## config.mk

```make
export PLATFORM = asap7
export DESIGN_NAME = sw_mem_cmd_ctrl
export DESIGN_NICKNAME = d
export VERILOG_FILES = /design/src/rtl/sw_mem_cmd_ctrl.sv
export SDC_FILE = /design/constraint.sdc
export NUM_CORES = 1
export LEC_CHECK = 0
export ABC_CLOCK_PERIOD_IN_PS = 705
export BUFFER_PORTS_ARGS = -buffer_cell BUFx2_ASAP7_75t_R
export CAP_MARGIN = 20
export CORE_MARGIN = 2
export CORE_UTILIZATION = 50
export CORNER = WC
export DETAILED_ROUTE_END_ITERATION = 10
export PLACE_DENSITY = 0.84
export SKIP_CTS_REPAIR_TIMING = 1
export SYNTH_ARGS = -nofsm -noshare
export SYNTH_HDL_FRONTEND = slang
export SYNTH_SLANG_ARGS = --single-unit
```

## constraint.sdc

```tcl
# times in ps, capacitances in fF
create_clock -name clk -period 705 [get_ports clk]
set_clock_uncertainty 10 [all_clocks]
set_input_delay 141 -clock clk [delete_from_list [all_inputs] [get_ports clk]]
set_output_delay 141 -clock clk [all_outputs]
set_load 2 [all_outputs]
```

## src/rtl/sw_mem_cmd_ctrl.sv

```systemverilog
// sw_mem_cmd_ctrl: turns the static software registers mem_cmd / mem_addr /
// mem_data_write into single tagged memory transactions on a request/grant
// port, with a per-phase timeout, and reports results through mem_status
// and mem_data_read.
module sw_mem_cmd_ctrl #(
  parameter int ADDR_WIDTH     = 10,
  parameter int DATA_WIDTH     = 32,
  parameter int TIMEOUT_CYCLES = 255
) (
  input  logic                  clk,
  input  logic                  reset,
  input  logic [31:0]           mem_cmd,
  input  logic [31:0]           mem_addr,
  input  logic [DATA_WIDTH-1:0] mem_data_write,
  output logic [DATA_WIDTH-1:0] mem_data_read,
  output logic [31:0]           mem_status,
  output logic                  m_req,
  output logic                  m_we,
  output logic [ADDR_WIDTH-1:0] m_addr,
  output logic [DATA_WIDTH-1:0] m_wdata,
  input  logic                  m_gnt,
  input  logic                  m_rvalid,
  input  logic [DATA_WIDTH-1:0] m_rdata
);

  typedef enum logic [1:0] {
    IDLE     = 2'd0,
    REQ      = 2'd1,
    WAIT_RD  = 2'd2,
    COMPLETE = 2'd3
  } state_t;

  // Last counter value before an abort; the counter starts at 0 on phase entry.
  localparam logic [7:0] TO_LAST = 8'(TIMEOUT_CYCLES - 1);

  state_t                state_q, state_d;
  logic [7:0]            last_tag_q, last_tag_d;
  logic [7:0]            to_cnt_q, to_cnt_d;
  logic                  m_req_q, m_req_d;
  logic                  m_we_q, m_we_d;
  logic [ADDR_WIDTH-1:0] m_addr_q, m_addr_d;
  logic [DATA_WIDTH-1:0] m_wdata_q, m_wdata_d;
  logic [DATA_WIDTH-1:0] rdata_q, rdata_d;
  logic [7:0]            fin_tag_q, fin_tag_d;
  logic [15:0]           count_q, count_d;
  logic                  addr_err_q, addr_err_d;
  logic                  timeout_q, timeout_d;
  logic                  bad_op_q, bad_op_d;
  logic                  busy_q, busy_d;
  logic                  done_q, done_d;

  logic [1:0] cmd_op;
  logic [7:0] cmd_tag;
  logic       cmd_new;
  logic       addr_bad;
  logic       unused_cmd_bits;

  assign cmd_op          = mem_cmd[1:0];
  assign cmd_tag         = mem_cmd[31:24];
  assign cmd_new         = (cmd_op != 2'b00) && (cmd_tag != last_tag_q);
  assign addr_bad        = (mem_addr >> ADDR_WIDTH) != 32'd0;
  assign unused_cmd_bits = ^mem_cmd[23:2];

  // Next-state and register update logic for the command sequencer.
  always_comb begin
    state_d    = state_q;
    last_tag_d = last_tag_q;
    to_cnt_d   = to_cnt_q;
    m_req_d    = m_req_q;
    m_we_d     = m_we_q;
    m_addr_d   = m_addr_q;
    m_wdata_d  = m_wdata_q;
    rdata_d    = rdata_q;
    fin_tag_d  = fin_tag_q;
    count_d    = count_q;
    addr_err_d = addr_err_q;
    timeout_d  = timeout_q;
    bad_op_d   = bad_op_q;
    busy_d     = busy_q;
    done_d     = done_q;

    case (state_q)
      IDLE: begin
        if (cmd_new) begin
          last_tag_d = cmd_tag;
          addr_err_d = 1'b0;
          timeout_d  = 1'b0;
          bad_op_d   = 1'b0;
          done_d     = 1'b0;
          busy_d     = 1'b1;
          if (cmd_op == 2'b11) begin
            bad_op_d  = 1'b1;
            done_d    = 1'b1;
            busy_d    = 1'b0;
            fin_tag_d = cmd_tag;
          end else if (addr_bad) begin
            addr_err_d = 1'b1;
            done_d     = 1'b1;
            busy_d     = 1'b0;
            fin_tag_d  = cmd_tag;
          end else begin
            state_d   = REQ;
            m_req_d   = 1'b1;
            m_we_d    = (cmd_op == 2'b10);
            m_addr_d  = mem_addr[ADDR_WIDTH-1:0];
            m_wdata_d = mem_data_write;
            to_cnt_d  = 8'd0;
          end
        end
      end

      REQ: begin
        // A grant in the final allowed cycle still counts as success.
        if (m_gnt) begin
          m_req_d  = 1'b0;
          to_cnt_d = 8'd0;
          state_d  = m_we_q ? COMPLETE : WAIT_RD;
        end else if (to_cnt_q == TO_LAST) begin
          m_req_d   = 1'b0;
          timeout_d = 1'b1;
          done_d    = 1'b1;
          busy_d    = 1'b0;
          fin_tag_d = last_tag_q;
          state_d   = IDLE;
        end else begin
          to_cnt_d = to_cnt_q + 8'd1;
        end
      end

      WAIT_RD: begin
        if (m_rvalid) begin
          rdata_d = m_rdata;
          state_d = COMPLETE;
        end else if (to_cnt_q == TO_LAST) begin
          timeout_d = 1'b1;
          done_d    = 1'b1;
          busy_d    = 1'b0;
          fin_tag_d = last_tag_q;
          state_d   = IDLE;
        end else begin
          to_cnt_d = to_cnt_q + 8'd1;
        end
      end

      COMPLETE: begin
        done_d    = 1'b1;
        busy_d    = 1'b0;
        fin_tag_d = last_tag_q;
        count_d   = count_q + 16'd1;
        state_d   = IDLE;
      end

      default: state_d = IDLE;
    endcase
  end

  // State and output registers; async reset abandons any transaction in flight.
  always_ff @(posedge clk or negedge reset) begin
    if (!reset) begin
      state_q    <= IDLE;
      last_tag_q <= 8'd0;
      to_cnt_q   <= 8'd0;
      m_req_q    <= 1'b0;
      m_we_q     <= 1'b0;
      m_addr_q   <= '0;
      m_wdata_q  <= '0;
      rdata_q    <= '0;
      fin_tag_q  <= 8'd0;
      count_q    <= 16'd0;
      addr_err_q <= 1'b0;
      timeout_q  <= 1'b0;
      bad_op_q   <= 1'b0;
      busy_q     <= 1'b0;
      done_q     <= 1'b0;
    end else begin
      state_q    <= state_d;
      last_tag_q <= last_tag_d;
      to_cnt_q   <= to_cnt_d;
      m_req_q    <= m_req_d;
      m_we_q     <= m_we_d;
      m_addr_q   <= m_addr_d;
      m_wdata_q  <= m_wdata_d;
      rdata_q    <= rdata_d;
      fin_tag_q  <= fin_tag_d;
      count_q    <= count_d;
      addr_err_q <= addr_err_d;
      timeout_q  <= timeout_d;
      bad_op_q   <= bad_op_d;
      busy_q     <= busy_d;
      done_q     <= done_d;
    end
  end

  assign m_req         = m_req_q;
  assign m_we          = m_we_q;
  assign m_addr        = m_addr_q;
  assign m_wdata       = m_wdata_q;
  assign mem_data_read = rdata_q;
  assign mem_status    = {fin_tag_q, count_q, 3'b000,
                          addr_err_q, timeout_q, bad_op_q, busy_q, done_q};

endmodule

```

## asap7_excerpts/config.mk

```make
# Some lines of asap7/config.mk
# A value set with ?= is a default, which the design's own settings replace.
export DONT_USE_CELLS          = *x1p*_ASAP7* *xp*_ASAP7*
export DONT_USE_CELLS          += SDF* ICG*
export PLACE_DENSITY ?= 0.60
export MIN_ROUTING_LAYER       ?= M2
export MIN_CLK_ROUTING_LAYER   ?= M4
export MAX_ROUTING_LAYER       ?= M7
```

## asap7_excerpts/tech.lef

```lef
# Some lines of asap7/lef/asap7_tech_1x_201209.lef
LAYER M1
  TYPE ROUTING ;
  DIRECTION VERTICAL ;
  PITCH 0.036 ;
  WIDTH 0.018 ;
END M1
LAYER M2
  TYPE ROUTING ;
  DIRECTION HORIZONTAL ;
  WIDTH 0.018 ;
  PITCH 0.045 0.036 ;
END M2
LAYER M3
  TYPE ROUTING ;
  DIRECTION VERTICAL ;
  PITCH 0.036 ;
  WIDTH 0.018 ;
END M3
LAYER M4
  TYPE ROUTING ;
  DIRECTION HORIZONTAL ;
  PITCH 0.048 ;
  WIDTH 0.024 ;
END M4
LAYER M5
  TYPE ROUTING ;
  DIRECTION VERTICAL ;
  PITCH 0.048 ;
  WIDTH 0.024 ;
END M5
LAYER M6
  TYPE ROUTING ;
  DIRECTION HORIZONTAL ;
  PITCH 0.064 ;
  WIDTH 0.032 ;
END M6
LAYER M7
  TYPE ROUTING ;
  DIRECTION VERTICAL ;
  PITCH 0.064 ;
  WIDTH 0.032 ;
  TYPE ROUTING ;
  DIRECTION VERTICAL ;
END M7
# Some lines of asap7/lef/asap7sc7p5t_28_R_1x_220121a.lef
SITE asap7sc7p5t
  CLASS CORE ;
  SIZE 0.054 BY 0.270 ;
END asap7sc7p5t
```

## asap7_excerpts/setRC.tcl

```tcl
# Some lines of asap7/setRC.tcl
# Resistance in kohm and capacitance in fF, per um of wire. Final timing uses extracted values instead.
set_layer_rc -layer M2 -resistance 4.62311E-02 -capacitance 1.84542E-01
set_layer_rc -layer M3 -resistance 3.63251E-02 -capacitance 1.53955E-01
set_layer_rc -layer M4 -resistance 2.03083E-02 -capacitance 1.89434E-01
set_layer_rc -layer M5 -resistance 1.93005E-02 -capacitance 1.71593E-01
set_layer_rc -layer M6 -resistance 1.18619E-02 -capacitance 1.76146E-01
set_layer_rc -layer M7 -resistance 1.25311E-02 -capacitance 1.47030E-01
set_wire_rc -signal -resistance 3.23151E-02 -capacitance 1.73323E-01
set_wire_rc -clock -resistance 5.13971E-02 -capacitance 1.44549E-01
```

## asap7_excerpts/cells.lib

```liberty
/* An excerpt, not the whole library; the values are those that the flow read. It holds, for a
   selection of cell families, the type with the most instances after synthesis (run 1). Some cells
   of the worst setup path after synthesis (run 1) are included. Some of that path's arcs have their
   delay table, in full. Of an arc's conditions, only those that set its delay on the path are kept.
   Further tables are examples, with their first few index points only. All files have the units and
   conditions of the first. Everything else is left out. */
/* asap7/lib/NLDM/asap7sc7p5t_AO_RVT_SS_nldm_211120.lib.gz */
library (asap7sc7p5t_AO_RVT_SS_nldm_211120) {
  delay_model : table_lookup;
  capacitive_load_unit (1,ff);
  leakage_power_unit : "1pW";
  time_unit : "1ps";
  voltage_unit : "1V";
  input_threshold_pct_fall : 50;
  input_threshold_pct_rise : 50;
  nom_temperature : 100;
  nom_voltage : 0.63;
  output_threshold_pct_fall : 50;
  output_threshold_pct_rise : 50;
  slew_lower_threshold_pct_fall : 10;
  slew_lower_threshold_pct_rise : 10;
  slew_upper_threshold_pct_fall : 90;
  slew_upper_threshold_pct_rise : 90;
  operating_conditions (PVT_0P63V_100C) {
    process : 1;
    temperature : 100;
    voltage : 0.63;
  }
  power_lut_template (power_template_7x7_x1) {
    variable_1 : input_transition_time;
    variable_2 : total_output_net_capacitance;
  }
  cell (AO21x1_ASAP7_75t_R) {
    area : 0.08748;
    leakage_power () {
      value : 1595.57;
    }
    pin (Y) {
      direction : output;
      function : "(A1 * A2) + (B)";
      internal_power () {
        related_pin : "B";
        when : "(!A1 * !A2)";
        rise_power (power_template_7x7_x1) {
          index_1 ("5, 10, 20");
          index_2 ("0.72, 1.44");
          values ( \
            "0.0825674, 0.085276", \
            "0.0801757, 0.0829891", \
            "0.0757783, 0.0782676" \
          );
        }
      }
    }
    pin (A1) {
      direction : input;
      capacitance : 0.514506;
    }
    pin (A2) {
      direction : input;
      capacitance : 0.528252;
    }
    pin (B) {
      direction : input;
      capacitance : 0.529141;
    }
  }
}
/* asap7/lib/NLDM/asap7sc7p5t_INVBUF_RVT_SS_nldm_220122.lib.gz */
library (asap7sc7p5t_INVBUF_RVT_SS_nldm_211120) {
  cell (INVx1_ASAP7_75t_R) {
    area : 0.04374;
    leakage_power () {
      value : 707.158;
    }
    pin (Y) {
      direction : output;
      function : "!A";
    }
    pin (A) {
      direction : input;
      capacitance : 0.578766;
    }
  }
}
/* asap7/lib/NLDM/asap7sc7p5t_OA_RVT_SS_nldm_211120.lib.gz */
library (asap7sc7p5t_OA_RVT_SS_nldm_211120) {
  lu_table_template (delay_template_7x7_x1) {
    variable_1 : input_net_transition;
    variable_2 : total_output_net_capacitance;
  }
  cell (OA21x2_ASAP7_75t_R) {
    area : 0.10206;
    pin (Y) {
      direction : output;
      function : "(A1 * B) + (A2 * B)";
      timing () {
        related_pin : "B";
        timing_sense : positive_unate;
        timing_type : combinational;
        when : "(A1 * !A2)";
        cell_rise (delay_template_7x7_x1) {
          index_1 ("5, 10, 20, 40, 80, 160, 320");
          index_2 ("1.44, 2.88, 5.76, 11.52, 23.04, 46.08, 92.16");
          values ( \
            "31.3748, 37.1879, 47.3201, 66.2706, 103.404, 177.302, 324.842", \
            "32.7354, 38.5181, 48.6489, 67.6206, 104.745, 178.646, 326.18", \
            "35.238, 41.0318, 51.1656, 70.1338, 107.277, 181.18, 328.713", \
            "40.1875, 45.9779, 56.11, 75.0625, 112.223, 186.125, 333.661", \
            "48.4416, 54.4008, 64.7197, 83.7389, 120.904, 194.813, 342.381", \
            "60.4605, 66.692, 77.1917, 96.3661, 133.995, 207.638, 355.171", \
            "77.876, 84.6309, 95.6108, 115.022, 152.373, 226.569, 374.313" \
          );
        }
      }
    }
    pin (A1) {
      direction : input;
      capacitance : 0.513005;
    }
    pin (A2) {
      direction : input;
      capacitance : 0.542924;
    }
    pin (B) {
      direction : input;
      capacitance : 0.531608;
    }
  }
}
/* asap7/lib/NLDM/asap7sc7p5t_SEQ_RVT_SS_nldm_220123.lib */
library (asap7sc7p5t_SEQ_RVT_SS_nldm_220123) {
  lu_table_template (delay_template_7x7) {
    variable_1 : input_net_transition;
    variable_2 : total_output_net_capacitance;
  }
  power_lut_template (passive_power_template_7x1) {
    variable_1 : input_transition_time;
  }
  cell (DFFASRHQNx1_ASAP7_75t_R) {
    area : 0.37908;
    leakage_power () {
      value : 4004.39;
    }
    pin (QN) {
      direction : output;
      function : "IQN";
      timing () {
        related_pin : "CLK";
        timing_sense : non_unate;
        timing_type : rising_edge;
        cell_fall (delay_template_7x7) {
          index_1 ("5, 10, 20, 40, 80, 160, 320");
          index_2 ("0.72, 1.44, 2.88, 5.76, 11.52, 23.04, 46.08");
          values ( \
            "80.3453, 89.6984, 103.894, 124.444, 157.11, 215.258, 327.35", \
            "82.1774, 91.5516, 105.75, 126.286, 158.988, 217.08, 329.112", \
            "85.879, 95.2297, 109.433, 129.978, 162.66, 220.817, 332.963", \
            "92.7843, 102.134, 116.347, 136.878, 169.595, 227.733, 339.94", \
            "103.8, 113.186, 127.4, 147.952, 180.674, 238.76, 350.848", \
            "119.48, 128.851, 143.06, 163.615, 196.357, 254.443, 366.515", \
            "141.763, 151.05, 165.217, 185.76, 218.484, 276.574, 388.898" \
          );
        }
      }
    }
    pin (CLK) {
      direction : input;
      capacitance : 0.433982;
      internal_power () {
        when : "(!D * !RESETN * !SETN * !QN)";
        rise_power (passive_power_template_7x1) {
          index_1 ("5, 10, 20");
          values ( \
            "0.212268, 0.210696, 0.208206" \
          );
        }
      }
    }
    pin (D) {
      direction : input;
      capacitance : 0.527811;
    }
    pin (RESETN) {
      direction : input;
      capacitance : 0.704025;
    }
    pin (SETN) {
      direction : input;
      capacitance : 1.02641;
    }
    ff (IQN,IQNN) {
      clear : "!SETN";
      clocked_on : "CLK";
      next_state : "!D";
      preset : "!RESETN";
    }
  }
}
/* asap7/lib/NLDM/asap7sc7p5t_SIMPLE_RVT_SS_nldm_211120.lib.gz */
library (asap7sc7p5t_SIMPLE_RVT_SS_nldm_211120) {
  lu_table_template (delay_template_7x7_x1) {
    variable_1 : input_net_transition;
    variable_2 : total_output_net_capacitance;
  }
  cell (NAND2x1_ASAP7_75t_R) {
    area : 0.08748;
    pin (Y) {
      direction : output;
      function : "(!A) + (!B)";
      timing () {
        related_pin : "B";
        timing_sense : negative_unate;
        timing_type : combinational;
        cell_rise (delay_template_7x7_x1) {
          index_1 ("5, 10, 20, 40, 80, 160, 320");
          index_2 ("0.72, 1.44, 2.88, 5.76, 11.52, 23.04, 46.08");
          values ( \
            "12.3744, 17.2705, 26.6898, 45.2205, 82.0822, 155.694, 302.851", \
            "13.9611, 18.9133, 28.3629, 46.9443, 83.8282, 157.491, 304.64", \
            "17.548, 22.3197, 31.8669, 50.5575, 87.4359, 161.049, 308.168", \
            "23.1055, 29.3877, 39.2225, 57.8283, 94.6082, 168.332, 315.63", \
            "30.7731, 39.3122, 52.6255, 72.7843, 109.539, 182.741, 330.503", \
            "41.2719, 53.0757, 71.5333, 99.1841, 140.36, 213.306, 360.3", \
            "56.4957, 71.9807, 96.7436, 134.789, 192.036, 275.345, 422.132" \
          );
        }
      }
    }
    pin (A) {
      direction : input;
      capacitance : 0.924899;
    }
    pin (B) {
      direction : input;
      capacitance : 0.924444;
    }
  }
}
```

The excerpt's cells in the synthesized netlist (run 1)

Instances and area:

| cell type        | number | area of all instances (sq um) |
|---|---|---|
| DFFASRHQNx1      | 123    | 46.627 |
| INVx1            | 121    | 5.293 |
| AO21x1           | 90     | 7.873 |
| OA21x2           | 28     | 2.858 |
| NAND2x1          | 24     | 2.100 |
| other types (20) | 218    | 21.185 |
| total            | 604    | 85.935 |

Slew, load and delay along the worst setup path after synthesis (run 1)

Ideal clock, no wire load.

Path kind: reg2reg
Launch clock arrival: 0.0 ps

Arcs:

| cell type   | timing arc | transitions  | input slew (ps) | fanout | load (fF) | arc delay (ps) |
|---|---|---|---|---|---|---|
| DFFASRHQNx1 | CLK -> QN  | rise -> fall | 0.0             | 5      | 2.70      | 100.2 |
| OR4x1       | C -> Y     | fall -> fall | 58.2            | 1      | 0.47      | 62.9 |
| OR5x1       | E -> Y     | fall -> fall | 20.4            | 5      | 2.63      | 90.1 |
| OA21x2      | B -> Y     | fall -> fall | 46.5            | 2      | 1.04      | 37.7 |
| OR4x1       | D -> Y     | fall -> fall | 15.9            | 1      | 0.51      | 57.1 |
| BUFx2       | A -> Y     | fall -> fall | 20.2            | 8      | 7.06      | 48.8 |
| BUFx3       | A -> Y     | fall -> fall | 41.7            | 10     | 5.47      | 46.0 |
| NAND2x1     | B -> Y     | fall -> rise | 25.9            | 1      | 0.53      | 17.8 |
| OA21x2      | B -> Y     | rise -> rise | 26.7            | 1      | 0.53      | 33.2 |

Data arrival time: 493.8 ps
Required time: 661.0 ps
Path slack: 167.1 ps

==> flow_metrics.py, run 1 <==
metrics = {
    "outcome": {
        "status": "finished clean",
    },
    "sta": {
        "period_minus_slack_ps": 577.8,
        "fin_crit_sh_pct": 81.96,
        "fmax_ghz": 1.731,
        "setup_viol_count_final": 0,
        "drv_slew": 0,
        "hold_ws_ps": 40.10,
        "rsz0062_at_grt": "false",
        "relSlewSlack_pct": 16.46,
        "finalSetupTns_ps": 0,
        "hold_viol_final": 0,
        "worst_slew_pin_slew_ps": 267.3,
    },
    "pwr": {
        "pwr_density_cell_mw_per_mm2": 5869,
        "vdd_drop_max_mv": 2.089,
        "p_leak_uw": 1.149,
    },
    "synth": {
        "yosys-top-cells-area": "DFFASRHQNx1, AO21x1, NOR2x1, INVx1, XNOR2x2",
        "ys_types": 25,
        "synth-xor-area-share_pct": 3.563,
        "syn_area_um2": 85.94,
        "yosysTopAreaCell": "DFFASRHQNx1",
        "synth_comb_area_leader": "simple AND/OR/NAND/NOR gates",
        "syn_inst": 604,
        "synth_fa_ha_area_share_pct": 0,
        "synthSimpleGateAreaFrac_pct": 18.24,
        "synth_ff_type": "DFFASRHQNx1",
        "synth-compound-area-share_pct": 14.91,
        "synth-warning-count": 1,
        "synth-seq-cells": 123,
        "avgSynthCellArea_um2": 0.1423,
        "yosysSeqAreaShare_pct": 54.26,
        "synth_top_area_share_pct": 54.26,
        "async_flop_share_pct": 100.0,
    },
    "setup_path": {
        "startpoint_type": "flop",
        "arrival_ps": 654,
        "end_kind": "flop",
        "path_class": "flop to flop",
        "cp.required_ps": 781,
        "cp_max_fo": 17,
    },
    "cells_and_area": {
        "layout-drive-gt1-share_pct": 33.65,
        "final_net_count": 1068,
        "fillers": 878,
        "area_growth_pct": 32.00,
        "antennaDiodeCount": 0,
    },
    "floorplanning": {
        "fp.dieH_um": 17.11,
        "io_pins": 240,
        "fp.dieW_um": 17.11,
        "die_area_um2": 292.7,
        "core_region_area_um2": 165.1,
        "start_util_pct": 52.04,
        "row_count": 47,
    },
    "clock_network": {
        "clockBufferDepth": 2,
        "clk_latency_ps": 121,
        "root_buffer": "BUFx4",
        "clkSinkCount": 123,
        "cts_tree": "done",
        "clk_pin_slew_worst_paths_ps": 21,
        "numCtsBuffers": 17,
        "cts-htree-levels": 4,
    },
    "route": {
        "drcViolationCount": 0,
        "num_vias": 6400,
        "routed_wirelength_um": 2043,
        "first_iter_violations": 179,
        "wl_per_cell_um": 1.961,
        "final_antenna_net_count": 0,
        "dr.pass1.iters": 3,
        "viasPerCell": 6.142,
    },
    "place": {
        "hpwl_um": 1615,
        "gp_congestion": 0.5576,
        "portBuffers": 214,
    },
    "global_route": {
        "grt_usage_pct": 8.360,
        "grt_pass1_vias": 5747,
        "grt_pass1_wl_um": 3135,
        "grt_overflow": 0,
        "grt_max_degree": 81,
    },
    "min_path": {
        "hold_path_class": "primary input to flop",
    },
    "job": {
        "cap_violations": 0,
    },
}
==> metal layers <==
layer | track usage [%] | routed length [um]
M7 | 0 | 0
M3 | 14.30 | 854
M5 | 4.385 | 153
M6 | 0 | 0
M4 | 5.307 | 315
M2 | 17.71 | 720
==> power by group <==
| group | internal (uW) | switching [uW] |
|---|---|---|
| Clock | 114 | 62.5 |
| Combinational | 128 | 124 |
| Sequential | 202 | 33.9 |
| Total | 444 | 220 |
==> through the flow <==
stage          util [%]  worst slack [ps]  area [um2]  instances  power (uW)
2_1_floorplan         -             167.1       91.36        728       431.9
3_3_place_gp      65.49             136.6       108.2       1011       489.0
3_5_place_dp      65.49             130.8       108.2       1011       492.3
4_1_cts           68.69             130.1       113.4       1042       669.2
5_1_grt           68.69             108.5       113.4       1042       690.7
6_report          68.69             127.2       113.4       1042       665.7
==> final cells by class <==
class                      count  area [um2]  area share, %
tap                           94       2.741          2.416
inverter                     121       5.293          4.666
multi-input combinational    326       31.55          27.81
clock inverter                 3      0.2479         0.2185
clock buffer                  28       5.030          4.434
timing repair buffer         221       16.43          14.49
tie                          126       5.511          4.859
sequential                   123       46.63          41.11
==> cell usage after synthesis (all sizes together), types with 2 or more instances <==
master / number
DFFASRHQN: 123
INV: 121
AO21: 90
NOR2: 88
BUF: 32
OA21: 28
NAND2: 24
XNOR2: 19
AND2: 15
OR3: 15
OR4: 14
OAI21: 8
OR2: 5
AND3: 4
AO221: 4
AOI21: 3
OR5: 3
AND4: 2
NOR3: 2
==> critical path, stage by stage, from the launching register on <==
cell	delay [ps]
DFFASRHQNx1	114
OR4x1	66
OR5x1	95
OA21x2	41
OR4x1	133
NAND2x1	40
OA21x2	39
==> flip-flops by register name (all words and copies together) (netlist names), 2 cells and up <==
register	flops
count_q	16
fin_tag_q	8
last_tag_q	8
m_addr	10
m_wdata	32
mem_data_read	32
state_q	2
to_cnt_q	8
==> worst paths after layout <==
check / startpoint / endpoint / slack (ps) / cells past startpoint
worst max-delay path: to_cnt_q[3]$_DFFE_PN0P_ / fin_tag_q[0]$_DFFE_PN0P_ / 127 / 6
worst min-delay path: m_rdata[24] / mem_data_read[24]$_DFFE_PN0P_ / 40 / 2
worst max register to register: to_cnt_q[3]$_DFFE_PN0P_ / fin_tag_q[0]$_DFFE_PN0P_ / 127 / 6
worst min register to register: done_q$_DFFE_PN0P_ / done_q$_DFFE_PN0P_ / 80 / 1
max in group asynchronous: reset / mem_data_read[0]$_DFFE_PN0P_ / 443 / 2
min in group asynchronous: reset / m_wdata[8]$_DFFE_PN0P_ / 40 / 1
==> placed cells by master, fill, tap and decap left out, types with 8 or more instances in the layout <==
cell,synthesis,final
TIEHIx1,1,123
OR3x1,15,15
NAND2x1,24,24
OAI21x1,8,8
OA21x2,28,28
AND2x2,15,15
INVx1,121,121
DFFASRHQNx1,123,123
BUFx10,0,21
OR4x1,14,14
AO21x1,90,90
BUFx2,29,219
XNOR2x2,18,18
NOR2x1,88,88
==> logic make-up (layout without fill, tap and decap cells) <==
| family | Yosys count | count (layout) |
|---|---|---|
| buffers and inverters | 153 | 373 |
| AOI/OAI and AO/OA | 134 | 134 |
| and+or+nand+nor | 173 | 173 |
| other | 2 | 126 |
| xor gates and xnor gates | 19 | 19 |
| DFF | 123 | 123 |
No activity file was read; power rests on OpenSTA's default activity.
==> inputs of run 2 (changes only) <==
--- a/config.mk
+++ b/config.mk
@@ -5,14 +5,14 @@
 export SDC_FILE = /design/constraint.sdc
 export NUM_CORES = 1
 export LEC_CHECK = 0
-export ABC_CLOCK_PERIOD_IN_PS = 705
+export ABC_CLOCK_PERIOD_IN_PS = 520
 export BUFFER_PORTS_ARGS = -buffer_cell BUFx2_ASAP7_75t_R
 export CAP_MARGIN = 20
 export CORE_MARGIN = 2
-export CORE_UTILIZATION = 50
+export CORE_UTILIZATION = 46
 export CORNER = WC
 export DETAILED_ROUTE_END_ITERATION = 10
-export PLACE_DENSITY = 0.84
+export PLACE_DENSITY = 0.82
 export SKIP_CTS_REPAIR_TIMING = 1
 export SYNTH_ARGS = -nofsm -noshare
 export SYNTH_HDL_FRONTEND = slang
==> constraint.sdc (replaced) <==
# times in ps, capacitances in fF
create_clock -name clk -period 520 [get_ports clk]
set_clock_uncertainty 10 [all_clocks]
set_input_delay 104 -clock clk [delete_from_list [all_inputs] [get_ports clk]]
set_output_delay 104 -clock clk [all_outputs]
set_load 2 [all_outputs]
==> run 2 against run 1 <==
Against the previous run: flip-flop and latch count is the same; non-clock buffer count grew 88; register-to-register slack lost 100 ps; core utilization shrank 3.2 points; critical path type unchanged.
==> flow_metrics.py, run 2 (synthesis results as in run 1) <==
metrics = {
    "outcome": {
        "status": "finished clean",
    },
    "setup_path": {
        "arrival_ps": 569,
        "cp_max_fo": 17,
        "startpoint_type": "flop",
        "cp.required_ps": 596,
        "worstReg2RegStart": "to_cnt_q[2]$_DFFE_PN0P_",
        "worstPathCellList": "OR4x1 -> OR5x1 -> OA21x2 -> OR4x1 -> BUFx5 -> NAND2x1 -> OA21x2",
        "critical_path.top_delay_family": "simple AND/OR/NAND/NOR gates",
        "slowest_stage": "DFFASRHQNx1",
        "cp_num_buf_inv": 1,
        "path_class": "flop to flop",
        "end_kind": "flop",
        "cp_slowest_stage_delay_ps": 109,
        "crit_start": "to_cnt_q[2]$_DFFE_PN0P_",
    },
    "route": {
        "routed_wirelength_um": 2111,
        "wl_m2_um": 749,
        "m4_length_um": 337,
        "viasPerCell": 5.846,
        "dr.pass1.iters": 3,
        "num_vias": 6647,
        "first_iter_violations": 124,
        "route.m3.wl_um": 911,
        "highest_layer": "M5",
        "drcViolationCount": 0,
        "final_antenna_net_count": 0,
        "wl_per_cell_um": 1.857,
    },
    "clock_network": {
        "clk_pin_slew_worst_paths_ps": 22,
        "clk_latency_ps": 121,
        "numCtsBuffers": 17,
        "clockBufferDepth": 2,
        "cts-htree-levels": 4,
        "clkSinkCount": 123,
        "root_buffer": "BUFx4",
        "cts_tree": "done",
    },
    "cells_and_area": {
        "mostFrequentLayoutCell": "BUFx2",
        "final_cell_mix": "BUFx2, DFFASRHQNx1, TIEHIx1",
        "stdcell_area_um2": 120.2,
        "final_net_count": 1156,
        "area_growth_pct": 39.92,
        "finish.utilization_pct": 65.45,
        "fillers": 907,
        "antennaDiodeCount": 0,
        "final_cells": 1137,
        "layout-drive-gt1-share_pct": 39.34,
        "regArea_um2": 46.63,
        "multiInputGateArea_um2": 31.55,
    },
    "sta": {
        "finalSetupTns_ps": 0,
        "relSlewSlack_pct": 31.28,
        "rsz0062_at_grt": "false",
        "setup_viol_count_final": 0,
        "drv_slew": 0,
        "fmax_ghz": 2.030,
        "fin_crit_sh_pct": 94.75,
        "hold_viol_final": 0,
        "period_minus_slack_ps": 492.7,
        "worst_slew_pin_slew_ps": 219.9,
    },
    "floorplanning": {
        "row_count": 50,
        "die_area_um2": 312.1,
        "fp.dieH_um": 17.67,
        "start_util_pct": 46.78,
        "core_region_area_um2": 183.7,
        "fp.dieW_um": 17.67,
        "io_pins": 240,
    },
    "pwr": {
        "p_leak_uw": 1.247,
        "vdd_drop_max_mv": 2.994,
        "pwr_density_cell_mw_per_mm2": 7525,
    },
    "global_route": {
        "grt_usage_pct": 7.822,
        "grt_max_degree": 67,
        "grt_pass1_vias": 5865,
        "grt_overflow": 0,
        "grt_pass1_wl_um": 3088,
    },
    "min_path": {
        "hold_path_class": "primary input to flop",
        "min-delay-start": "m_rdata[30]",
    },
    "place": {
        "placed_area_um2": 110.0,
        "placed_cells": 1036,
        "gp_congestion": 0.5494,
        "portBuffers": 214,
        "hpwl_um": 1640,
    },
    "job": {
        "cap_violations": 0,
    },
}
==> run 2: cell type report <==
type                       count  share of cell area [%]
clock inverter                12                   1.055
clock buffer                  20                   3.262
inverter                     121                   4.402
timing repair buffer         309                   19.26
sequential                   123                   38.78
tap                          100                   2.425
multi-input combinational    326                   26.24
tie                          126                   4.583
==> run 2: per-stage QoR <==
stage          worst slack (ps)  power [uW]  hold WS [ps]
3_3_place_gp              17.75       671.4         74.56
6_report                  27.31       904.8         5.865
3_5_place_dp              16.41       675.7         74.67
2_1_floorplan             4.877       585.9         65.75
5_1_grt                   13.12       940.2       -0.2587
4_1_cts                   28.87       903.2       -0.9108
==> run 2: path summary, 6_finish.rpt <==
check / slack (ps) / to / cells past startpoint
worst max-delay path: 27 / fin_tag_q[7]$_DFFE_PN0P_ / 7
worst min-delay path: 6 / mem_data_read[30]$_DFFE_PN0P_ / 2
worst max register to register: 27 / fin_tag_q[7]$_DFFE_PN0P_ / 7
worst min register to register: 77 / addr_err_q$_DFFE_PN0P_ / 1
max in group asynchronous: 311 / bad_op_q$_DFFE_PN0P_ / 3
min in group asynchronous: 21 / m_wdata[12]$_DFFE_PN0P_ / 2
==> run 2: where the power goes <==
group	internal (uW)	total, uW	leakage [uW]	switching, uW
clock	131	226	0.0975	94.5
sequential	273	315	0.314	41.1
combinational	186	364	0.836	177
total	591	905	1.25	313
==> run 2: metal layers <==
| metal | GRT usage, % | vias up |
|---|---|---|
| M3 | 13.72 | 494 |
| M7 | 0 | - |
| M1 | - | 2587 |
| M6 | 0 | 0 |
| M5 | 3.078 | 0 |
| M4 | 4.894 | 111 |
| M2 | 17.18 | 3455 |
==> inputs of run 3 (changes only) <==
--- a/config.mk
+++ b/config.mk
@@ -13,6 +13,7 @@
 export CORNER = WC
 export DETAILED_ROUTE_END_ITERATION = 10
 export PLACE_DENSITY = 0.82
+export RECOVER_POWER = 25
 export SKIP_CTS_REPAIR_TIMING = 1
 export SYNTH_ARGS = -nofsm -noshare
 export SYNTH_HDL_FRONTEND = slang
==> run 3 against run 2 <==
Against the previous run: sequential power about the same; combinational power barely moved; highest routed layer unchanged; critical endpoint unchanged; non-clock buffer count is the same; sequential share of layout area barely moved; via count fell by 0.12%; design area hardly changed; the run now ends with slew limit unresolved; critical path depth unchanged; largest power group unchanged.
==> flow_metrics.py, run 3 (synthesis results as in run 1) <==
metrics = {
    "clock_network": {
        "clockBufferDepth": 2,
        "clkSinkCount": 123,
        "cts_tree": "done",
        "clk_pin_slew_worst_paths_ps": 22,
        "clk_latency_ps": 121,
        "root_buffer": "BUFx4",
        "numCtsBuffers": 17,
        "cts-htree-levels": 4,
    },
    "sta": {
        "fin_crit_sh_pct": 94.74,
        "fmax_ghz": 2.030,
        "finalSetupTns_ps": 0,
        "drv_slew": 58,
        "setup_viol_count_final": 0,
        "relSlewSlack_pct": -23.52,
        "setup_ws_ps": 27.35,
        "period_minus_slack_ps": 492.7,
        "rsz0062_at_grt": "false",
        "hold_viol_final": 0,
        "worst_slew_pin_slew_ps": 395.2,
    },
    "setup_path": {
        "startpoint_type": "flop",
        "r2r_cells": 7,
        "cp_max_fo": 17,
        "r2r_end": "fin_tag_q[7]$_DFFE_PN0P_",
        "r2r_setup_slack_ps": 27,
        "cp.required_ps": 596,
        "arrival_ps": 569,
        "end_kind": "flop",
        "worstReg2RegStart": "to_cnt_q[2]$_DFFE_PN0P_",
        "path_class": "flop to flop",
    },
    "job": {
        "cap_violations": 0,
    },
    "pwr": {
        "combPwrFrac_pct": 40.2,
        "switching_power_uw": 312.7,
        "sw_frac_of_total_pct": 34.56,
        "pwr-share-seq_pct": 34.8,
        "pwr_density_cell_mw_per_mm2": 7532,
        "vdd_drop_max_mv": 2.995,
        "clkPwrFrac_pct": 25.0,
        "p_leak_uw": 1.244,
        "p_int_uw": 590.9,
    },
    "place": {
        "gp_congestion": 0.5494,
        "dp_slack_ps": 16.41,
        "placed_cells": 1036,
        "portBuffers": 214,
        "placed_area_um2": 110.0,
        "hpwl_um": 1640,
    },
    "cells_and_area": {
        "area_growth_pct": 39.80,
        "final_net_count": 1156,
        "fillers": 910,
        "final_cells": 1137,
        "antennaDiodeCount": 0,
        "layout-drive-gt1-share_pct": 39.34,
        "stdcell_area_um2": 120.1,
        "multiInputGateArea_um2": 31.55,
        "regArea_um2": 46.63,
        "final_cell_mix": "BUFx2, DFFASRHQNx1, TIEHIx1",
        "mostFrequentLayoutCell": "BUFx2",
    },
    "route": {
        "dr.pass1.iters": 3,
        "drcViolationCount": 0,
        "num_vias": 6639,
        "first_iter_violations": 107,
        "routed_wirelength_um": 2112,
        "wl_per_cell_um": 1.858,
        "viasPerCell": 5.839,
        "final_antenna_net_count": 0,
    },
    "floorplanning": {
        "fp.dieH_um": 17.67,
        "fp.dieW_um": 17.67,
        "core_region_area_um2": 183.7,
        "row_count": 50,
        "start_util_pct": 46.78,
        "die_area_um2": 312.1,
        "io_pins": 240,
    },
    "outcome": {
        "violations": "slew limit",
        "status": "finished with violations",
    },
    "global_route": {
        "grt_overflow": 0,
        "grt_usage_pct": 7.822,
        "grt_pass1_vias": 5865,
        "grt_pass1_wl_um": 3088,
        "grt_max_degree": 67,
    },
    "min_path": {
        "hold_end": "mem_data_read[30]$_DFFE_PN0P_",
        "hold_path_class": "primary input to flop",
        "whs_path_depth": 2,
        "min-delay-start": "m_rdata[30]",
    },
}
## run 3: layout make-up
type,count,share of cell area (%)
Tap cell,100,2.427
Inverter,121,4.405
Clock inverter,12,1.056
Timing Repair Buffer,309,19.19
Multi-Input combinational cell,326,26.26
Tie cell,126,4.587
Sequential cell,123,38.81
Clock buffer,20,3.265
## run 3: worst max-delay path, stage by stage (launching register included)
cell,delay [ps]
DFFASRHQNx1,109
OR4x1,65
OR5x1,68
OA21x2,35
OR4x1,59
BUFx5,53
NAND2x1,22
OA21x2,35
## run 3: worst max-delay path by stage
| stage | startpoint | to | slack [ps] | cells after the start |
|---|---|---|---|---|
| 2_1_floorplan | state_q[0]$_DFFE_PN0P_ | count_q[15]$_DFFE_PN0P_ | 5 | 7 |
| 3_3_place_gp | mem_cmd[30] | m_wdata[8]$_DFFE_PN0P_ | 18 | 8 |
| 3_5_place_dp | mem_cmd[30] | m_wdata[25]$_DFFE_PN0P_ | 16 | 8 |
| 4_1_cts | to_cnt_q[2]$_DFFE_PN0P_ | fin_tag_q[7]$_DFFE_PN0P_ | 29 | 7 |
| 5_1_grt | to_cnt_q[2]$_DFFE_PN0P_ | fin_tag_q[0]$_DFFE_PN0P_ | 13 | 7 |
| 6_report | to_cnt_q[2]$_DFFE_PN0P_ | fin_tag_q[7]$_DFFE_PN0P_ | 27 | 7 |
## run 3: per-layer routing
layer	wire (um)	up-vias	GRT usage, %
M3	914	495	13.72
M1	-	2587	-
M7	0	-	0
M2	744	3446	17.18
M5	112	0	3.078
M4	340	111	4.894
M6	0	0	0
## run 3: power by group through the flow
stage	Clock (uW)	Combinational, uW	Sequential, uW
global route	237	385	319
floorplan	0	272	314
finish	226	364	315
detailed placement	0	357	318
global placement	0	354	318
CTS	229	359	315
## run 3: per-stage QoR
| stage | power (uW) | hold slack [ps] | util [%] |
|---|---|---|---|
| 2_1_floorplan | 585.9 | 65.75 | - |
| 3_5_place_dp | 675.7 | 74.67 | 59.89 |
| 3_3_place_gp | 671.4 | 74.56 | 59.89 |
| 6_report | 904.9 | 5.862 | 65.40 |
| 4_1_cts | 903.2 | -0.9108 | 62.71 |
| 5_1_grt | 940.2 | -0.2587 | 65.40 |
